<file path="src/rtl/regfile_mp.sv">
// Multi-port register file with same-cycle write bypass and a per-register
// pending scoreboard used by the issue/hazard logic.
module regfile_mp #(
    parameter int DATA_W  = 32,
    parameter int NREGS   = 32,
    parameter int NRD     = 2,
    parameter int NWR     = 2,
    parameter int DBG_REG = NREGS - 1,
    localparam int AW     = $clog2(NREGS)
) (
    input  logic                  CLK,
    input  logic                  nRST,
    input  logic [NRD*AW-1:0]     rsel,
    output logic [NRD*DATA_W-1:0] rdat,
    output logic [NRD-1:0]        rvalid,
    input  logic [NWR-1:0]        wen,
    input  logic [NWR*AW-1:0]     wsel,
    input  logic [NWR*DATA_W-1:0] wdat,
    input  logic                  iss_en,
    input  logic [AW-1:0]         iss_sel,
    input  logic                  flush,
    output logic [AW:0]           pend_cnt,
    output logic [DATA_W-1:0]     dbg_dat
);

    logic [DATA_W-1:0] regs_reg [NREGS];
    logic [NREGS-1:0]  pend_reg;
    logic [NREGS-1:0]  pend_next;
    logic [AW:0]       cnt_reg;
    logic [AW:0]       cnt_next;
    logic [DATA_W-1:0] dbg_reg;

    // Per-register write decode; the highest-numbered matching port wins.
    logic [NREGS-1:0]  wr_hit;
    logic [DATA_W-1:0] wr_val [NREGS];

    always_comb begin
        for (int r = 0; r < NREGS; r++) begin
            wr_hit[r] = 1'b0;
            wr_val[r] = '0;
        end
        for (int r = 1; r < NREGS; r++) begin
            for (int j = 0; j < NWR; j++) begin
                if (wen[j] && (wsel[j*AW +: AW] == AW'(r))) begin
                    wr_hit[r] = 1'b1;
                    wr_val[r] = wdat[j*DATA_W +: DATA_W];
                end
            end
        end
    end

    // Register storage; entry 0 has no write decode so it stays at its reset 0.
    generate
        for (genvar gi = 0; gi < NREGS; gi++) begin : g_reg
            always_ff @(posedge CLK or negedge nRST) begin
                if (!nRST) begin
                    regs_reg[gi] <= '0;
                end else if (wr_hit[gi]) begin
                    regs_reg[gi] <= wr_val[gi];
                end
            end
        end
    endgenerate

    // Scoreboard: flush beats issue, and an issue supersedes a same-cycle write.
    always_comb begin
        pend_next = pend_reg;
        if (flush) begin
            pend_next = '0;
        end else begin
            for (int r = 1; r < NREGS; r++) begin
                if (wr_hit[r]) begin
                    pend_next[r] = 1'b0;
                end
            end
            if (iss_en && (iss_sel != '0)) begin
                pend_next[iss_sel] = 1'b1;
            end
        end
        pend_next[0] = 1'b0;
    end

    logic [AW:0] set_cnt;
    logic [AW:0] clr_cnt;

    always_comb begin
        set_cnt = '0;
        clr_cnt = '0;
        for (int r = 1; r < NREGS; r++) begin
            set_cnt = set_cnt + (AW+1)'(pend_next[r] & ~pend_reg[r]);
            clr_cnt = clr_cnt + (AW+1)'(pend_reg[r] & ~pend_next[r]);
        end
        if (flush) begin
            cnt_next = '0;
        end else begin
            cnt_next = cnt_reg + set_cnt - clr_cnt;
        end
    end

    always_ff @(posedge CLK or negedge nRST) begin
        if (!nRST) begin
            pend_reg <= '0;
            cnt_reg  <= '0;
            dbg_reg  <= '0;
        end else begin
            pend_reg <= pend_next;
            cnt_reg  <= cnt_next;
            dbg_reg  <= wr_hit[DBG_REG] ? wr_val[DBG_REG] : regs_reg[DBG_REG];
        end
    end

    assign pend_cnt = cnt_reg;
    assign dbg_dat  = dbg_reg;

    generate
        for (genvar gi = 0; gi < NRD; gi++) begin : g_rd
            logic [AW-1:0]     sel;
            logic              hit;
            logic [DATA_W-1:0] val;
            logic [DATA_W-1:0] dat;
            logic              vld;

            assign sel = rsel[gi*AW +: AW];

            always_comb begin
                hit = 1'b0;
                val = regs_reg[sel];
                for (int j = 0; j < NWR; j++) begin
                    if (wen[j] && (wsel[j*AW +: AW] == sel)) begin
                        hit = 1'b1;
                        val = wdat[j*DATA_W +: DATA_W];
                    end
                end
                if (sel == '0) begin
                    dat = '0;
                    vld = 1'b1;
                end else begin
                    dat = val;
                    vld = hit | ~pend_reg[sel];
                end
            end

            assign rdat[gi*DATA_W +: DATA_W] = dat;
            assign rvalid[gi]                = vld;
        end
    endgenerate

endmodule

</file>
<file path="config.mk">
export PLATFORM = ihp-sg13g2
export DESIGN_NAME = regfile_mp
export DESIGN_NICKNAME = d
export VERILOG_FILES = /design/src/rtl/regfile_mp.sv
export SDC_FILE = /design/constraint.sdc
export NUM_CORES = 2
export LEC_CHECK = 0
export ABC_AREA = 1
export BUFFER_PORTS_ARGS = -buffer_cell sg13g2_buf_2
export CAP_MARGIN = 20
export CORE_MARGIN = 20
export CORE_UTILIZATION = 54
export DETAILED_ROUTE_END_ITERATION = 8
export PLACE_DENSITY = 0.81
export SLEW_MARGIN = 20
export SYNTH_ARGS = -nofsm -noshare
export SYNTH_HDL_FRONTEND = slang
export SYNTH_SLANG_ARGS = --single-unit
</file>
<file path="constraint.sdc">
create_clock -name CLK -period 6.5 [get_ports CLK]
set_clock_uncertainty 0.2 [all_clocks]
set_input_delay 1.95 -clock CLK [delete_from_list [all_inputs] [get_ports CLK]]
set_output_delay 1.95 -clock CLK [all_outputs]
set_load 0.01 [all_outputs]
</file>
## After elaboration in Yosys (flattened, before gate mapping)

Index checks and enable logic that the tools add are counted.

- Add/subtract/negate cells: 62
- Magnitude comparators: 6
- Eq/ne operators: 66
- Mux-type cells: 213
- Bitwise operators: 131
- Reduce and logical (&&, ||, !) cells: 71

Operators with widths:

| cell | number |
|---|---|
| $mux W32 | 74 |
| $and A1 B6 Y6 | 62 |
| $not A1 Y6 | 62 |
| $add A6 B6 Y6 | 61 |
| $bmux W32 S5 | 2 |
| $eq A5 B5 Y1 const B | 32 |
| $mux W1 | 133 |
| $eq A5 B4 Y1 const B | 16 |
| $logic_and A1 B1 Y1 | 68 |
| $eq A5 B3 Y1 const B | 8 |
| $or A32 B32 Y32 | 1 |
| $eq A5 B2 Y1 const B | 4 |
| $eq A5 B5 Y1 | 4 |
| $lt A5 B6 Y1 const B | 3 |
| $ge A6 B6 Y1 const B | 2 |
| $not A5 Y6 | 2 |
| $bmux W1 S5 | 2 |
| $eq A5 B1 Y1 const B | 2 |
| $logic_not A5 Y1 | 2 |
| $mux W6 | 1 |
| $sub A6 B6 Y6 | 1 |
| $demux W1 S5 | 1 |
| $ge A5 B1 Y1 const B | 1 |
| $reduce_bool A5 Y1 | 1 |
| 2 further kinds | 4 |

- Register bits: 1029
- Input bits: 95
- Output and inout port bits: 104

## Depth between registers and ports, before layout

- Depth in word-level cells: 43
- Mapped depth: 48
- Gate-level depth less buffers: 46

## Worst setup path after synthesis

OpenSTA, ideal clock, no wires.

- Kind: in2out
- From: input rsel[0]
- To: output rdat[11]
- Arrival time: 3.320 ns
- Data required time: 4.350 ns
- Setup slack: 1.030 ns
- Stages on the path: 12
- Cells stage by stage: buf_1 -> inv_1 -> buf_1 -> nor2_1 -> buf_1 -> buf_1 -> buf_1 -> buf_1 -> a22oi_1 -> a21oi_1 -> o21ai_1 -> a221oi_1

- Cells in the longest elaborated chain, start to end: 7

Ends and longest elaborated chain:

| item | RTL line | RTL |
|---|---|---|
| start, declared | 13 | `input logic [NRD*AW-1:0] rsel,` |
| $not A5 Y6 (implied by the code) | 127 | `val = regs_reg[sel];` |
| $bmux W32 S5 | 127 |  |
| $mux W32 (implied by the code) (2 in a row) | 127 |  |
| $mux W32 (2 in a row) | 129 | `if (wen[j] && (wsel[j*AW +: AW] == sel)) begin` |
| $mux W32 * | 134 | `if (sel == '0) begin` |
| end, declared | 14 | `output logic [NRD*DATA_W-1:0] rdat,` |

Mark *: on every way between the ends. The rest lies on a longest branch, timed or not. The select of a mux whose other input is x is not followed.

## Worst setup path in the final report

- From: input rsel[5]
- To: output rvalid[1]

- Cells in the longest elaborated chain, start to end: 6

Ends and longest elaborated chain:

| item | RTL line | RTL |
|---|---|---|
| branches (longest 5 deep; another with $bmux W1 S5) | -- |  |
| $mux W1 * | 134 |  |
| end, declared | 15 | `output logic [NRD-1:0] rvalid,` |

Every way passes the cells marked *. The select of a mux whose other input is x is not followed.

==> impl_metrics.ini <==
[finish]
layout_commonest_cell = o21ai_1
synthToLayoutAreaGrowth_pct = 11.2
fin_cells = 10362
nNetsFinal = 10453
drive_above_1_share_pct = 6.71
final_cell_mix = 2304 x o21ai_1, 1497 x buf_1, 1047 x inv_1, 1029 x dfrbpq_1, 910 x a21oi_1
largest_reg_flops = 960
fin_area_mm2 = 0.137

[die]
core_area_mm2 = 0.226
dieArea_mm2 = 0.268
die_x_um = 518
die_h_um = 518
initial_core_util_pct = 54.7
taps = 0
fp-row-count = 125
io_pins = 199

[cts]
cts.sinks = 1029
h-tree-depth = 5
insertion_delay_ns = 0.42
cts_buffers = 178
cts_buffer_depth = 4
cts_hold_buf = 0
clk_pin_slew_ns = 0.03
cts_root_buf = buf_16
cts_tree = built

[synth]
ys_warn_count = 1
synth_mux_area_share_pct = 0
ys_seq_area_share_pct = 40.9
ys_types = 35
synth-seq-cells = 1029
synthXorXnorAreaFrac_pct = 0.624
synth_comb_area_leader = compound AO/OA/AOI/OAI gates
syn_inst = 9454
synthSimpleGateAreaFrac_pct = 13.1
syn_area_mm2 = 0.123
synth-compound-area-share_pct = 33.3
syn_area_per_cell_um2 = 13.1
syn-num-nets = 9549

[setup_path]
critPathKind = input port to output pin
worstSetupStartpointType = input port
end_kind = output pin
critical_path_arrival_ns = 4.33
required_ns = 4.35
cp_top_family = buffers and inverters
cpMostUsedCell = buf_1
cp_max_fo = 8
max_stage_delay_ns = 0.22
cp_num_buf_inv = 8
cp_slowest_cell = buf_1
path_cells = buf_2 -> buf_1 -> buf_1 -> buf_1 -> buf_1 -> buf_1 -> buf_1 -> a21oi_1 -> o21ai_1 -> nand2_1 -> a21o_1 -> a21oi_1 -> nor2b_1 -> o21ai_1 -> buf_2

[timing]
period_share_pct = 99.6
hold_viol = 0
finalSetupTns_ns = 0
rsz0062_at_grt = false
setup_viol = 0
slew_violations = 0
min_period_ns = 6.48
slew-limit-headroom_pct = 71.0
tightest_slew_ns = 0.726
setup_ws_ns = 0.0249
timing.fmax_mhz = 154
drv_fanout = 1

[power_and_ir_drop]
pwr-share-comb_pct = 19.4
power.total_uw = 21900
sw_frac_of_total_pct = 26.1
seqPwrFrac_pct = 52.4
peakVddDrop_v = 0.00695
clkPwrFrac_pct = 28.2
switching_power_uw = 5700
power_density_mw_per_mm2 = 159
leakage_uw = 6.39
power.internal_uw = 16200

[grt]
grt_use_total_pct = 22.4
grt-ovfl-total = 0
antenna_found_initial = 4
first_global_vias = 76683
grt_max_degree = 17
grt_pass1_wl_um = 669000

[route]
dr.first_iter.drc_count = 13270
ant_nets = 0
totalWireLength_um = 486000
wl_per_cell_um = 46.9
vias = 87039
drc = 0
drt_first_pass_iters = 8
via_per_inst = 8.40

[place]
place_hpwl_um = 386000
placed_area_mm2 = 0.129
io_buffers = 198
gp_congestion = 0.738
dp_cells = 10178
pre_cts_ws_ns = -0.0256

[status]
outcome = finished with violations
violations = fanout limit

[job]
cap_viol_max_count = 0

[min_path]
hp-class = register to register
==> layer usage <==
metal / routed length (µm) / track usage (%)
Metal2: 160000 / 45.6
Metal3: 201000 / 34.7
Metal4: 100000 / 8.02
Metal5: 25600 / 2.84
==> cells by family (layout without fill, tap and decap cells) <==
kind of cell	after synthesis	in the layout
simple gates	1927	1927
xor+xnor	53	53
flops	1029	1029
buf+inv	2209	3113
compound gates	4236	4236
other cells	0	4
==> Yosys cell counts (all sizes together) <==
cell / n / share of area (%)
nor2b: 19 / 0.16
nand4: 47 / 0.41
o21ai: 2304 / 17
nor4: 3 / 0.026
and2: 12 / 0.088
xnor2: 33 / 0.39
nor3: 86 / 0.68
buf: 1128 / 7.2
a221oi: 163 / 1.9
a22oi: 738 / 6.5
dfrbpq: 1029 / 41
a21o: 108 / 1.1
nand3b: 5 / 0.051
nor2: 149 / 0.94
inv: 1081 / 4.9
or3: 1 / 0.010
a21oi: 923 / 6.8
nand3: 693 / 5.1
nand2: 854 / 5.2
nand2b: 57 / 0.42
xor2: 20 / 0.24
and3: 1 / 0.010
==> power by group through the flow <==
stage	Sequential, µW	Clock, µW	Combinational (µW)
4_1_cts	11400	6030	4060
2_1_floorplan	11100	0	2710
3_3_place_gp	11400	0	3860
6_report	11500	6160	4230
3_5_place_dp	11400	0	4020
5_1_grt	11500	6270	4520
==> worst register-to-register path: cells and delay by family, from the launching register on <==
| kind | cells | stage delay [ns] |
|---|---|---|
| and+or+nand+nor | 17 | 1.50 |
| AOI/OAI and AO/OA | 1 | 0.11 |
| buffers and inverters | 1 | 0.06 |
| DFF | 1 | 0.28 |
| xor gates and xnor gates | 10 | 1.50 |
==> final timing paths <==
path,from,end,slack [ns],cells past startpoint
worst max-delay path,rsel[5],rvalid[1],0.02,15
worst max register to register,pend_reg[12]$_DFF_PN0_,pend_cnt[5]$_DFF_PN0_,2.74,29
max in group asynchronous,nRST,regs_reg[730]$_DFFE_PN0P_,2.90,7
worst min-delay path,regs_reg[922]$_DFFE_PN0P_,regs_reg[922]$_DFFE_PN0P_,0.11,2
worst min register to register,regs_reg[922]$_DFFE_PN0P_,regs_reg[922]$_DFFE_PN0P_,0.11,2
min in group asynchronous,nRST,pend_cnt[3]$_DFF_PN0_,1.81,2
==> final cells by class <==
type | instances | area, µm²
Sequential cell | 1029 | 50400
Fill cell | 11822 | 88400
Inverter | 1081 | 6000
Multi-Input combinational cell | 6216 | 58100
Antenna cell | 4 | 21.8
Clock buffer | 180 | 8140
Timing Repair Buffer | 1852 | 14600
==> metrics by stage <==
| stage | utilization, % | hold slack (ns) |
|---|---|---|
| 2_1_floorplan | - | 0.0806 |
| 3_3_place_gp | 57.2 | 0.0975 |
| 3_5_place_dp | 57.2 | 0.100 |
| 4_1_cts | 60.8 | 0.108 |
| 5_1_grt | 60.8 | 0.123 |
| 6_report | 60.8 | 0.112 |
==> repair_timing <==
action,4_1_cts,5_1_grt
setup buffers,0,0
pin swaps,3,4
setup endpoints to repair,3,4
gates resized for setup,2,6
Power figures use the tool's default switching activity.
